File: config.mk
export PLATFORM = asap7
export DESIGN_NAME = lmh6401_gain_ctrl
export DESIGN_NICKNAME = d
export VERILOG_FILES = /design/src/rtl/lmh6401_pkg.sv /design/src/rtl/rr_arbiter.sv /design/src/rtl/lmh6401_gain_ctrl.sv
export SDC_FILE = /design/constraint.sdc
export NUM_CORES = 1
export LEC_CHECK = 0
export BUFFER_PORTS_ARGS = -buffer_cell BUFx2_ASAP7_75t_R
export CAP_MARGIN = 20
export CORE_MARGIN = 1.2
export CORE_UTILIZATION = 60
export CORNER = BC
export DETAILED_ROUTE_END_ITERATION = 8
export HOLD_SLACK_MARGIN = 15.0
export PLACE_DENSITY = 0.83
export SLEW_MARGIN = 10
export SYNTH_ARGS = -nofsm -noshare
export SYNTH_HDL_FRONTEND = slang
export SYNTH_SLANG_ARGS = --single-unit
File: constraint.sdc
# times in ps, capacitances in fF
create_clock -name clk -period 448 [get_ports clk]
set_clock_uncertainty 10 [all_clocks]
set_input_delay 89.6 -clock clk [delete_from_list [all_inputs] [get_ports clk]]
set_output_delay 89.6 -clock clk [all_outputs]
set_load 10 [all_outputs]
File: src/rtl/lmh6401_pkg.sv
`default_nettype none
// ----------------------------------------------------------------------------
// lmh6401_pkg : shared register constants, types and write-word formatter.
// Rev 1.0
// ----------------------------------------------------------------------------
package lmh6401_pkg;

  localparam logic [6:0] GAIN_REG_ADDR = 7'h02;

  typedef logic [5:0] atten_t;

  localparam atten_t ATTEN_MAX = 6'd32;

  typedef enum logic [1:0] {
    ST_INIT = 2'd0,
    ST_ARB  = 2'd1,
    ST_SEND = 2'd2
  } gain_state_e;

  function automatic logic [15:0] lmh6401_write_word(input logic [6:0] addr7,
                                                      input logic [7:0] data8);
    return {1'b0, addr7, data8};
  endfunction

endpackage
`default_nettype wire

File: src/rtl/rr_arbiter.sv
`default_nettype none
// ----------------------------------------------------------------------------
// rr_arbiter : combinational round-robin pick, searching upward from last+1.
// Rev 1.0
// ----------------------------------------------------------------------------
module rr_arbiter #(
  parameter  int N  = 4,
  localparam int LW = (N > 1) ? $clog2(N) : 1
) (
  input  logic [N-1:0]  req,
  input  logic [LW-1:0] last,
  output logic [LW-1:0] grant_idx,
  output logic          grant_valid
);

  logic [LW-1:0] cand;

  // Walk from the farthest candidate to the nearest so the nearest requester wins.
  always_comb begin
    grant_idx   = '0;
    grant_valid = 1'b0;
    cand        = '0;
    for (int i = N; i >= 1; i--) begin
      cand = LW'((32'(last) + 32'(i)) % 32'(N));
      if (req[cand]) begin
        grant_idx   = cand;
        grant_valid = 1'b1;
      end
    end
  end

endmodule
`default_nettype wire

File: src/rtl/lmh6401_gain_ctrl.sv
`default_nettype none
// ----------------------------------------------------------------------------
// lmh6401_gain_ctrl : coalescing gain-update sequencer feeding lmh6401_spi.
// Rev 1.0
// ----------------------------------------------------------------------------
module lmh6401_gain_ctrl
  import lmh6401_pkg::*;
#(
  parameter  int     NUM_CHANNELS  = 4,
  parameter  atten_t DEFAULT_ATTEN = 6'd20,
  localparam int     AW            = $clog2(NUM_CHANNELS)
) (
  input  logic                      clk,
  input  logic                      reset,
  input  logic [AW-1:0]             s_addr,
  input  logic [5:0]                s_atten,
  input  logic                      s_valid,
  output logic                      s_ready,
  output logic [AW-1:0]             m_addr,
  output logic [15:0]               m_data,
  output logic                      m_valid,
  input  logic                      m_ready,
  output logic                      busy,
  output logic [6*NUM_CHANNELS-1:0] shadow_atten
);

  gain_state_e             state_q, state_d;
  logic [AW-1:0]           init_idx_q, init_idx_d;
  logic [AW-1:0]           last_q, last_d;
  logic                    m_valid_q, m_valid_d;
  logic [AW-1:0]           m_addr_q, m_addr_d;
  logic [15:0]             m_data_q, m_data_d;
  logic [NUM_CHANNELS-1:0] pending_q, pending_d;
  atten_t                  pend_val_q [NUM_CHANNELS];
  atten_t                  pend_val_d [NUM_CHANNELS];
  atten_t                  shadow_q   [NUM_CHANNELS];
  atten_t                  shadow_d   [NUM_CHANNELS];

  logic [AW-1:0] grant_idx;
  logic          grant_valid;
  logic          handshake;
  logic          accept;
  atten_t        req_val;
  atten_t        sent_val;
  atten_t        ref_val;

  assign handshake = m_valid_q && m_ready;
  assign accept    = s_valid && !reset;
  assign req_val   = (s_atten > ATTEN_MAX) ? ATTEN_MAX : s_atten;
  assign sent_val  = m_data_q[5:0];

  rr_arbiter #(.N(NUM_CHANNELS)) u_arb (
    .req         (pending_q),
    .last        (last_q),
    .grant_idx   (grant_idx),
    .grant_valid (grant_valid)
  );

  always_ff @(posedge clk) begin
    if (reset) begin
      state_q    <= ST_INIT;
      init_idx_q <= '0;
      last_q     <= AW'(NUM_CHANNELS - 1);
      m_valid_q  <= 1'b0;
      m_addr_q   <= '0;
      m_data_q   <= '0;
      pending_q  <= '0;
      for (int c = 0; c < NUM_CHANNELS; c++) begin
        shadow_q[c]   <= DEFAULT_ATTEN;
        pend_val_q[c] <= '0;
      end
    end else begin
      state_q    <= state_d;
      init_idx_q <= init_idx_d;
      last_q     <= last_d;
      m_valid_q  <= m_valid_d;
      m_addr_q   <= m_addr_d;
      m_data_q   <= m_data_d;
      pending_q  <= pending_d;
      shadow_q   <= shadow_d;
      pend_val_q <= pend_val_d;
    end
  end

  always_comb begin
    state_d    = state_q;
    init_idx_d = init_idx_q;
    last_d     = last_q;
    m_valid_d  = m_valid_q;
    m_addr_d   = m_addr_q;
    m_data_d   = m_data_q;
    if (handshake) begin
      last_d = m_addr_q;
    end
    unique case (state_q)
      ST_INIT: begin
        if (!m_valid_q) begin
          m_valid_d = 1'b1;
          m_addr_d  = init_idx_q;
          m_data_d  = lmh6401_write_word(GAIN_REG_ADDR, {2'b00, DEFAULT_ATTEN});
        end else if (m_ready) begin
          m_valid_d = 1'b0;
          if (init_idx_q == AW'(NUM_CHANNELS - 1)) begin
            state_d = ST_ARB;
          end else begin
            init_idx_d = init_idx_q + AW'(1);
          end
        end
      end
      ST_ARB: begin
        if (grant_valid) begin
          m_valid_d = 1'b1;
          m_addr_d  = grant_idx;
          m_data_d  = lmh6401_write_word(GAIN_REG_ADDR, {2'b00, pend_val_q[grant_idx]});
          state_d   = ST_SEND;
        end
      end
      ST_SEND: begin
        if (m_ready) begin
          m_valid_d = 1'b0;
          state_d   = ST_ARB;
        end
      end
      default: begin
        state_d   = ST_INIT;
        m_valid_d = 1'b0;
      end
    endcase
  end

  // A request is de-duplicated against the value the device will hold once any
  // word already in flight (or being loaded this cycle) for that channel lands.
  always_comb begin
    pending_d  = pending_q;
    pend_val_d = pend_val_q;
    shadow_d   = shadow_q;
    ref_val    = shadow_q[s_addr];
    if (m_valid_q && (m_addr_q == s_addr)) begin
      ref_val = sent_val;
    end else if (m_valid_d && (m_addr_d == s_addr)) begin
      ref_val = m_data_d[5:0];
    end
    if (handshake) begin
      shadow_d[m_addr_q] = sent_val;
      if (pend_val_q[m_addr_q] == sent_val) begin
        pending_d[m_addr_q] = 1'b0;
      end
    end
    if (accept) begin
      if (req_val != ref_val) begin
        pending_d[s_addr]  = 1'b1;
        pend_val_d[s_addr] = req_val;
      end else begin
        pending_d[s_addr] = 1'b0;
      end
    end
  end

  assign s_ready = !reset;
  assign m_valid = m_valid_q;
  assign m_addr  = m_addr_q;
  assign m_data  = m_data_q;
  assign busy    = !reset && ((state_q != ST_ARB) || (|pending_q));

  for (genvar c = 0; c < NUM_CHANNELS; c++) begin : g_shadow
    assign shadow_atten[6*c +: 6] = shadow_q[c];
  end

endmodule
`default_nettype wire

==> flow_metrics.env, run 1 <==
export IMPL_path_class="register to register"
export IMPL_period_share=0.9069
export IMPL_wire_per_inst_um=2.266
export IMPL_dp_cells=676
export IMPL_relSlewSlack=0.5862
export IMPL_critPathRequiredTime_ps=482
export IMPL_final_nets=621
export IMPL_synth_area_leaders="DFFHQNx1 28%, NAND2x1 8.8%, OA211x2 6.0%"
export IMPL_grt_ovfl_total=0
export IMPL_setup_violations=0
export IMPL_power_density_nw_per_um2=7237
export IMPL_async_flop_share=0
export IMPL_synthCells=579
export IMPL_finalHoldViolations=0
export IMPL_worstHoldPathType="register to register"
export IMPL_ctsHoldBuffers=0
export IMPL_tightest_slew_ps=132.4
export IMPL_clk_latency_ps=47
export IMPL_ff2ff_setup_slack_ps=42
export IMPL_cts_tree="built"
export IMPL_outcome="finished, final reports clean"
export IMPL_dr_first_iter_drc_count=110
export IMPL_drt_pre_antenna_iters=4
export IMPL_min_to="init_idx_q[0]$_SDFFE_PP0P_"
export IMPL_start_util=0.6193
export IMPL_grt_pass1_wl_mm=2.429
export IMPL_port_buffers=47
export IMPL_clockBufferDepth=2
export IMPL_dieArea_sq_um=173.7
export IMPL_yosysWarnings=1
export IMPL_max_vdd_ir_drop_mv=3.524
export IMPL_grt_max_degree=48
export IMPL_crit_path_max_fanout=12
export IMPL_worst_ep_arrival_time_ps=441
export IMPL_syn_area_sq_um=69.72
export IMPL_yosysTopAreaCell="DFFHQNx1"
export IMPL_timing_rr_start="state_q[1]$_SDFFE_PP0P_"
export IMPL_startpoint_type="register"
export IMPL_core_region_area_sq_um=112.6
export IMPL_ios=57
export IMPL_cts_sinks=68
export IMPL_finalNonFillerCells=692
export IMPL_grt_pass1_vias=4704
export IMPL_regToRegEndpoint="pend_val_q[15]$_SDFFE_PP0P_"
export IMPL_synth_seq_cells=68
export IMPL_synth_most_common_cell="NAND2x1"
export IMPL_synth_common_cells="70 x NAND2x1, 68 x DFFHQNx1, 51 x INVx1"
export IMPL_num_vias=5321
export IMPL_fin_crit_ps=406.3
export IMPL_use_m4=0.02419
export IMPL_timing_setup_tns_ps=0
export IMPL_vias_per_cell=7.689
export IMPL_reg2reg_depth=12
export IMPL_fillers=627
export IMPL_yosys_area_share_simple=0.3183
export IMPL_rsz0062_at_grt="no"
export IMPL_drive_gt1_frac=0.3518
export IMPL_synthAdderAreaFrac=0
export IMPL_htreeDepth=3
export IMPL_cap_violations=0
export IMPL_m3_usage=0.2062
export IMPL_post_cts_setup_buffer_count=0
export IMPL_synth_top_area_frac=0.2844
export IMPL_crit_path_end_kind="register"
export IMPL_synth_cell_types=42
export IMPL_clkTransAtPathRegs_ps=15
export IMPL_synth_comb_area_leader="simple AND/OR/NAND/NOR gates"
export IMPL_ys_seq_area_frac=0.2844
export IMPL_antenna_cells=0
export IMPL_syn_avg_cell_area_sq_um=0.1204
export IMPL_cts_resized=0
export IMPL_use_m2=0.2592
export IMPL_die_w_um=13.18
export IMPL_antenna_left=0
export IMPL_globalRoute_busiestLayer="M2"
export IMPL_yosys_area_share_xor_xnor=0.04371
export IMPL_cts_root_buf="BUFx4"
export IMPL_gp_congestion=0.6100
export IMPL_synthFlopType="DFFHQNx1"
export IMPL_synth_compound_area_share=0.2587
export IMPL_grt_total_usage=0.1086
export IMPL_area_growth_pct=6.837
export IMPL_maxSlewViolCount=0
export IMPL_wirelength_mm=1.568
export IMPL_min_delay_start="init_idx_q[1]$_SDFFE_PP0P_"
export IMPL_p_leak_uw=0.05160
export IMPL_cts_buffers=9
export IMPL_fmax_mhz=2461
export IMPL_drc=0
export IMPL_die_h_um=13.18
export IMPL_row_count=39
export IMPL_holdPathStages=1
export IMPL_dp_hpwl_mm=1.185
worst max-delay path by stage:
stage,startpoint,end,slack (ps),cells past startpoint
floorplan,s_addr[1],pend_val_q[23]$_SDFFE_PP0P_,95,11
global placement,s_addr[0],pend_val_q[23]$_SDFFE_PP0P_,48,10
detailed placement,s_atten[5],pend_val_q[23]$_SDFFE_PP0P_,43,9
CTS,state_q[1]$_SDFFE_PP0P_,pend_val_q[15]$_SDFFE_PP0P_,48,12
global route,state_q[1]$_SDFFE_PP0P_,pend_val_q[23]$_SDFFE_PP0P_,33,11
finish,state_q[1]$_SDFFE_PP0P_,pend_val_q[15]$_SDFFE_PP0P_,42,12
cells in the final DEF (no fill, tap or decap), drive strengths merged:
cell	count
AOI22	2
OAI21	9
AOI221	4
NOR2	37
AO222	4
AND3	40
AO221	5
AOI21	13
OA211	36
OR4	6
AO21	60
BUF	75
OA31	1
TIELO	9
XOR2	2
DFFHQN	68
INV	55
OR3	17
NOR3	5
AO211	3
OA21	2
AO32	5
AO31	4
OA22	2
OR2	10
NAND3	6
AND2	29
AND4	10
XNOR2	17
AO22	2
NAND2	74
AND5	2
sequential cells by signal, indices dropped and copies added (netlist names):
register,count
m_addr,2
shadow_atten,24
pending_q,4
m_valid,1
pend_val_q,24
last_q,2
m_data,7
init_idx_q,2
state_q,2
kinds of logic after synthesis:
kind of cell	Yosys count
buffers and inverters	103
xor gates and xnor gates	19
and+or+nand+nor	236
DFF	68
AOI/OAI and AO/OA	152
other	1
layout make-up:
type | instances | area, sq um | area share
clock buffer | 16 | 1.720 | 0.02310
inverter | 55 | 2.464 | 0.03308
multi-input combinational | 407 | 43.27 | 0.5809
sequential | 68 | 19.83 | 0.2662
tap | 78 | 2.274 | 0.03053
tie | 9 | 0.3937 | 0.005285
timing repair buffer | 59 | 4.534 | 0.06087
worst max-delay path, stage by stage, from the launching register on:
cell and delay (ps):
DFFHQNx1 65, INVx2 16, OR3x2 33, OR3x1 34, NAND3x2 18, AOI22x1 18, AND2x4 23, OR3x1 20
OA211x2 26, OR4x1 64, BUFx3 34, AND3x1 14, AO21x2 18
metrics by stage:
stage	setup WS, ps	util	total power [uW]	hold WS (ps)	area (sq um)
5_1_grt	33.17	0.6616	551.0	36.94	74.49
2_1_floorplan	94.63	-	365.2	31.01	70.07
6_report	41.73	0.6616	539.1	34.62	74.49
4_1_cts	48.32	0.6616	539.3	34.22	74.49
3_5_place_dp	42.73	0.6463	377.8	33.70	72.77
3_3_place_gp	48.10	0.6463	376.6	32.78	72.77
routing by layer:
| metal | vias to the layer above | routed length, um |
|---|---|---|
| M1 | 2034 | - |
| M2 | 2838 | 577 |
| M3 | 386 | 743 |
| M4 | 63 | 183 |
| M5 | 0 | 64 |
| M6 | 0 | 0 |
| M7 | - | 0 |
where the power goes:
part	switching, uW	internal [uW]
logic	74.8	51.9
registers	8.12	236
clock network	81.0	87.2
total	164	375
No activity file was read; power rests on OpenSTA's default activity.
==> run 2: changes to the inputs <==
--- a/config.mk
+++ b/config.mk
@@ -13,7 +13,10 @@
 export DETAILED_ROUTE_END_ITERATION = 8
 export HOLD_SLACK_MARGIN = 15.0
 export PLACE_DENSITY = 0.83
+export SETUP_SLACK_MARGIN = 10.0
 export SLEW_MARGIN = 10
 export SYNTH_ARGS = -nofsm -noshare
 export SYNTH_HDL_FRONTEND = slang
+export SYNTH_HIERARCHICAL = 1
+export SYNTH_MINIMUM_KEEP_SIZE = 0
 export SYNTH_SLANG_ARGS = --single-unit
==> run 2 against run 1 <==
  * Synthesized cell count decreased by 3.5%
  * Die area decreased by 4.0%
  * Sequential power about the same
  * Worst hold slack got worse by 6.6 ps
  * Via count decreased by 4.7%
  * Sequential share of layout area increased by 1.4 points
  * First-iteration DRC count increased by 23%
  * Cell area decreased by 4.9%
  * Power increased by 11%
  * Wire length decreased by 10%
  * Critical path depth increased by 4
  * Critical path type unchanged
  * Highest routed layer unchanged
==> flow_metrics.env, run 2 <==
export IMPL_crit_path_end_kind="register"
export IMPL_fin_crit_ps=421.4
export IMPL_dp_slack_ps=30.42
export IMPL_ios=57
export IMPL_die_h_um=12.91
export IMPL_max_stage_delay_ps=45
export IMPL_gp_congestion=0.5822
export IMPL_rsz0062_at_grt="no"
export IMPL_drive_gt1_frac=0.3384
export IMPL_setup_violations=0
export IMPL_power_density_nw_per_um2=8445
export IMPL_clockBufferDepth=2
export IMPL_wirelength_mm=1.404
export IMPL_synth_cell_types=40
export IMPL_use_m2=0.2299
export IMPL_period_share=0.9406
export IMPL_yosysTopAreaCell="DFFHQNx1"
export IMPL_wire_per_inst_um=2.105
export IMPL_synthAdderAreaFrac=0
export IMPL_synth_top_area_frac=0.2990
export IMPL_dpl_cell_area_sq_um=68.66
export IMPL_synth_seq_cells=68
export IMPL_cts_resized=0
export IMPL_max_vdd_ir_drop_mv=4.803
export IMPL_startpoint_type="register"
export IMPL_grt_max_degree=50
export IMPL_globalRoute_busiestLayer="M2"
export IMPL_core_region_area_sq_um=106.9
export IMPL_synth_comb_area_leader="compound AO/OA/AOI/OAI gates"
export IMPL_grt_pass1_vias=4472
export IMPL_grt_total_usage=0.1024
export IMPL_row_count=38
export IMPL_cp_cell_sequence="INVx1 > AND2x2 > AO21x1 > AO32x1 > AO21x1 > BUFx3 > NAND2x1 > OA211x2 > AO21x1 > AOI22x1 > OR5x1 > OA211x2 > OR3x1 > OA21x2 > OAI21x1 > AO21x2"
export IMPL_timing_rr_start="pending_q[3]$_SDFF_PP0_"
export IMPL_num_vias=5070
export IMPL_cp_slowest_cell="DFFHQNx1"
export IMPL_synth_compound_area_share=0.2981
export IMPL_tightest_slew_ps=171.9
export IMPL_synthCells=559
export IMPL_antenna_cells=0
export IMPL_regToRegEndpoint="pend_val_q[14]$_SDFFE_PP0P_"
export IMPL_cts_buffers=9
export IMPL_worstHoldPathType="register to register"
export IMPL_setup_ws_ps=26.62
export IMPL_path_class="register to register"
export IMPL_die_w_um=12.91
export IMPL_cts_tree="built"
export IMPL_ys_seq_area_frac=0.2990
export IMPL_critPathRequiredTime_ps=478
export IMPL_dr_first_iter_drc_count=135
export IMPL_grt_ovfl_total=0
export IMPL_post_cts_setup_buffer_count=0
export IMPL_p_leak_uw=0.04846
export IMPL_crit_path_max_fanout=28
export IMPL_syn_avg_cell_area_sq_um=0.1186
export IMPL_worst_path_buf_inv=2
export IMPL_finalInstanceArea_sq_um=70.87
export IMPL_drc=0
export IMPL_yosys_area_share_simple=0.2521
export IMPL_htreeDepth=3
export IMPL_yosys_area_share_xor_xnor=0.04199
export IMPL_cp_common_cell="AO21x1"
export IMPL_timing_setup_tns_ps=0
export IMPL_clk_latency_ps=48
export IMPL_use_m4=0.02731
export IMPL_holdPathStages=1
export IMPL_ff2ff_setup_slack_ps=27
export IMPL_clkTransAtPathRegs_ps=25
export IMPL_syn_area_sq_um=66.32
export IMPL_dieArea_sq_um=166.7
export IMPL_synthFlopType="DFFHQNx1"
export IMPL_worst_ep_arrival_time_ps=452
export IMPL_area_growth_pct=6.859
export IMPL_reg2reg_depth=16
export IMPL_maxSlewViolCount=0
export IMPL_crit_family="compound AO/OA/AOI/OAI gates"
export IMPL_synth_common_cells="69 x NAND2x1, 68 x DFFHQNx1, 68 x OA211x2"
export IMPL_final_cell_mix="69 x NAND2x1, 68 x OA211x2, 68 x DFFHQNx1"
export IMPL_vias_per_cell=7.601
export IMPL_synth_area_leaders="DFFHQNx1 30%, OA211x2 12%, NAND2x1 9.1%"
export IMPL_synth_most_common_cell="NAND2x1"
export IMPL_cap_violations=0
export IMPL_drt_pre_antenna_iters=4
export IMPL_min_to="m_data[9]$_SDFFE_PP0P_"
export IMPL_outcome="finished, final reports clean"
export IMPL_dp_hpwl_mm=1.031
export IMPL_async_flop_share=0
export IMPL_antenna_left=0
export IMPL_port_buffers=47
export IMPL_min_delay_start="m_data[9]$_SDFFE_PP0P_"
export IMPL_fillers=540
export IMPL_m3_usage=0.2077
export IMPL_yosysWarnings=33
export IMPL_final_nets=598
export IMPL_final_common_cell="NAND2x1"
export IMPL_fmax_mhz=2373
export IMPL_cts_root_buf="BUFx2"
export IMPL_finalHoldViolations=0
export IMPL_grt_pass1_wl_mm=2.205
export IMPL_ctsHoldBuffers=0
export IMPL_relSlewSlack=0.4629
export IMPL_start_util=0.6203
export IMPL_cts_sinks=68
## run 2: cell count changes in the layout (fill, tap and decap cells not counted), moves of 5 or more
cell	previous run	this run
AND2x2	28	15
AND3x1	40	15
AO21x1	42	57
AO21x2	18	4
AOI211x1	0	5
BUFx2	50	56
BUFx3	11	5
BUFx4	9	0
INVx1	51	66
OA211x2	36	68
OA21x2	2	9
OR3x2	1	6
XNOR2x2	17	11
## run 2: cell families (layout without fill, tap and decap cells)
kind of cell / after synthesis / in the layout
DFF: 68 / 68
other: 1 / 9
xor gates and xnor gates: 17 / 17
and+or+nand+nor: 183 / 183
buffers and inverters: 113 / 137
AOI/OAI and AO/OA: 177 / 177
## run 2: worst max path at each step
stage                                  from                           to  cells after the start
floorplan           pending_q[3]$_SDFF_PP0_   pend_val_q[4]$_SDFFE_PP0P_                     18
global placement    pending_q[3]$_SDFF_PP0_  pend_val_q[23]$_SDFFE_PP0P_                     17
detailed placement  pending_q[3]$_SDFF_PP0_  pend_val_q[23]$_SDFFE_PP0P_                     16
CTS                 pending_q[3]$_SDFF_PP0_  pend_val_q[13]$_SDFFE_PP0P_                     17
global route        pending_q[3]$_SDFF_PP0_  pend_val_q[13]$_SDFFE_PP0P_                     17
finish              pending_q[3]$_SDFF_PP0_  pend_val_q[14]$_SDFFE_PP0P_                     16
## run 2: metrics by stage
stage | instances | hold slack [ps] | power [uW] | util
2_1_floorplan | 567 | 25.44 | 390.5 | -
6_report | 667 | 27.98 | 598.5 | 0.6628
5_1_grt | 667 | 29.45 | 609.8 | 0.6628
3_3_place_gp | 651 | 26.51 | 395.1 | 0.6421
3_5_place_dp | 651 | 27.31 | 396.6 | 0.6421
4_1_cts | 667 | 28.07 | 597.2 | 0.6628
## run 2: where the power goes
group | internal, uW | leakage (uW) | switching [uW]
clock network | 120 | 0.00191 | 89.4
logic | 54.1 | 0.0358 | 88.9
registers | 237 | 0.0108 | 8.65
## run 2: area by class of cell
cell class                      count  area, sq um  share of cell area
Multi-Input combinational cell    377        39.28              0.5542
Clock inverter                      2       0.1895            0.002674
Tie cell                            9       0.3937            0.005554
Clock buffer                       14        2.027             0.02859
Tap cell                           76        2.216             0.03127
Timing Repair Buffer               52        3.864             0.05452
Inverter                           69        3.076             0.04341
Sequential cell                    68        19.83              0.2798
## run 2: worst reg2reg max path, stage by stage, from the launching register on
cell	delay, ps
DFFHQNx1	45
INVx1	16
AND2x2	19
AO21x1	15
AO32x1	21
AO21x1	18
BUFx3	26
NAND2x1	19
OA211x2	20
AO21x1	13
AOI22x1	11
OR5x1	30
OA211x2	29
OR3x1	21
OA21x2	34
OAI21x1	47
AO21x2	21
## run 2: layer usage
metal	share of wire	vias to the layer above	wire length, um
M3	0.50	351	696
M2	0.35	2730	493
M6	0	0	0
M7	0	-	0
M5	0.031	0	43
M1	-	1944	-
M4	0.12	45	171
==> run 3: changes to the inputs <==
--- a/config.mk
+++ b/config.mk
@@ -8,11 +8,12 @@
 export BUFFER_PORTS_ARGS = -buffer_cell BUFx2_ASAP7_75t_R
 export CAP_MARGIN = 20
 export CORE_MARGIN = 1.2
-export CORE_UTILIZATION = 60
+export CORE_UTILIZATION = 61
 export CORNER = BC
+export CTS_BUF_LIST = BUFx8_ASAP7_75t_R
 export DETAILED_ROUTE_END_ITERATION = 8
 export HOLD_SLACK_MARGIN = 15.0
-export PLACE_DENSITY = 0.83
+export PLACE_DENSITY = 0.84
 export SETUP_SLACK_MARGIN = 10.0
 export SLEW_MARGIN = 10
 export SYNTH_ARGS = -nofsm -noshare
==> run 3 against run 2 <==
  * Power is 3.9% lower
  * Sequential power is essentially flat
  * Core utilization rose by 0.63 points
  * Register-to-register slack got worse by 5 ps
  * Maximum frequency shrank 1.2%
  * Worst setup slack got worse by 4.9 ps
==> flow_metrics.env, run 3 (same netlist as run 2, synthesis figures left out) <==
export IMPL_outcome="finished, final reports clean"
export IMPL_dp_hpwl_mm=1.038
export IMPL_grt_total_usage=0.1041
export IMPL_vias_per_cell=7.468
export IMPL_clockBufferDepth=2
export IMPL_worst_ep_arrival_time_ps=452
export IMPL_row_count=38
export IMPL_finalHoldViolations=0
export IMPL_path_class="register to register"
export IMPL_drc=0
export IMPL_fin_crit_ps=426.3
export IMPL_fillers=553
export IMPL_setup_violations=0
export IMPL_wire_per_inst_um=2.088
export IMPL_cp_common_cell="AO21x1"
export IMPL_multi_input_area_sq_um=39.28
export IMPL_grt_pass1_vias=4458
export IMPL_antenna_cells=0
export IMPL_core_region_area_sq_um=106.4
export IMPL_cts_buffers=9
export IMPL_crit_path_end_kind="register"
export IMPL_gp_congestion=0.5827
export IMPL_seqCellArea_sq_um=19.83
export IMPL_cp_cell_sequence="INVx1 > AND2x2 > AO21x1 > AO32x1 > AO21x1 > BUFx3 > NAND2x1 > OA211x2 > AO21x1 > AOI22x1 > OR5x1 > OA211x2 > OR3x1 > OA21x2 > OAI21x1 > AOI211x1"
export IMPL_drive_gt1_frac=0.3395
export IMPL_p_leak_uw=0.04907
export IMPL_final_cell_mix="69 x NAND2x1, 68 x INVx1, 68 x OA211x2, 68 x DFFHQNx1, 57 x AO21x1"
export IMPL_port_buffers=47
export IMPL_antenna_left=0
export IMPL_critPathRequiredTime_ps=474
export IMPL_power_density_nw_per_um2=8079
export IMPL_htreeDepth=3
export IMPL_min_delay_start="m_data[9]$_SDFFE_PP0P_"
export IMPL_drt_pre_antenna_iters=4
export IMPL_dr_first_iter_drc_count=173
export IMPL_grt_max_degree=49
export IMPL_cap_violations=0
export IMPL_maxSlewViolCount=0
export IMPL_period_share=0.9515
export IMPL_timing_setup_tns_ps=0
export IMPL_ios=57
export IMPL_finalNonFillerCells=671
export IMPL_cts_tree="built"
export IMPL_relSlewSlack=0.4989
export IMPL_wirelength_mm=1.401
export IMPL_min_to="m_data[9]$_SDFFE_PP0P_"
export IMPL_rsz0062_at_grt="no"
export IMPL_tightest_slew_ps=160.4
export IMPL_regToRegEndpoint="pend_val_q[23]$_SDFFE_PP0P_"
export IMPL_worstHoldPathType="register to register"
export IMPL_clkTransAtPathRegs_ps=11
export IMPL_whs_ps=26.92
export IMPL_reg2reg_depth=16
export IMPL_max_stage_delay_ps=41
export IMPL_die_h_um=12.83
export IMPL_fmax_mhz=2346
export IMPL_cts_root_buf="BUFx8"
export IMPL_cp_slowest_cell="DFFHQNx1"
export IMPL_timing_rr_start="pending_q[3]$_SDFF_PP0_"
export IMPL_crit_path_max_fanout=28
export IMPL_start_util=0.6235
export IMPL_grt_pass1_wl_mm=2.223
export IMPL_grt_ovfl_total=0
export IMPL_ff2ff_setup_slack_ps=22
export IMPL_die_w_um=12.83
export IMPL_dp_cells=652
export IMPL_startpoint_type="register"
export IMPL_cts_sinks=68
export IMPL_num_vias=5011
export IMPL_area_growth_pct=7.321
export IMPL_max_vdd_ir_drop_mv=3.633
export IMPL_final_nets=602
export IMPL_final_common_cell="NAND2x1"
export IMPL_dieArea_sq_um=164.5
export IMPL_clk_latency_ps=41
export IMPL_holdPathStages=1
export IMPL_cts_resized=0
==> run 3: cell types whose count changed in the layout (fill, tap and decap cells not counted), sizes merged <==
cell  change
INV       +5
BUF       -1
==> run 3: report_power, final <==
group | total, uW | internal, uW | switching [uW]
clock | 183 | 96.1 | 87.1
sequential | 248 | 240 | 8.56
combinational | 144 | 54.8 | 88.9
==> run 3: worst max-delay path: cells and delay by family, from the launching register on <==
family	cells	cell delay, ps
compound gates	10	237
simple gates	4	81
buf+inv	2	48
flops	1	41
==> run 3: layout make-up <==
type,instances,area share
Timing Repair Buffer,56,0.06166
Multi-Input combinational cell,377,0.5518
Clock inverter,7,0.005940
Sequential cell,68,0.2786
Clock buffer,9,0.02212
Inverter,69,0.04322
Tap cell,76,0.03113
Tie cell,9,0.005531
==> run 3: worst max path at each step <==
stage                                  from  cells past startpoint                     endpoint
global placement    pending_q[3]$_SDFF_PP0_                     16   pend_val_q[4]$_SDFFE_PP0P_
global route        pending_q[3]$_SDFF_PP0_                     17  pend_val_q[23]$_SDFFE_PP0P_
finish              pending_q[3]$_SDFF_PP0_                     16  pend_val_q[23]$_SDFFE_PP0P_
CTS                 pending_q[3]$_SDFF_PP0_                     16   pend_val_q[4]$_SDFFE_PP0P_
floorplan           pending_q[3]$_SDFF_PP0_                     18   pend_val_q[4]$_SDFFE_PP0P_
detailed placement  pending_q[3]$_SDFF_PP0_                     16  pend_val_q[14]$_SDFFE_PP0P_
==> run 3: routing by layer <==
metal / vias to the layer above / global-route usage / wire length (um)
M5: 2 / 0.03166 / 39
M7: - / 0 / 1
M3: 373 / 0.2052 / 684
M2: 2635 / 0.2478 / 511
M1: 1953 / - / -
M6: 2 / 0 / 0
M4: 46 / 0.02105 / 164
==> run 3: per-stage QoR <==
| stage | area [sq um] | util | power [uW] | setup WS [ps] |
|---|---|---|---|---|
| after floorplan | 66.67 | - | 390.5 | 60.44 |
| after global placement | 68.74 | 0.6462 | 395.2 | 29.57 |
| after detailed placement | 68.74 | 0.6462 | 396.6 | 21.05 |
| after CTS | 70.74 | 0.6650 | 574.9 | 24.02 |
| after global routing | 71.18 | 0.6691 | 589.4 | 9.162 |
| final | 71.18 | 0.6691 | 575.1 | 21.71 |
==> run 3: what timing repair did <==
item | in CTS | in global routing
hold buffers | 0 | 0
setup buffers | 0 | 3
endpoints found under the setup margin | 0 | 6
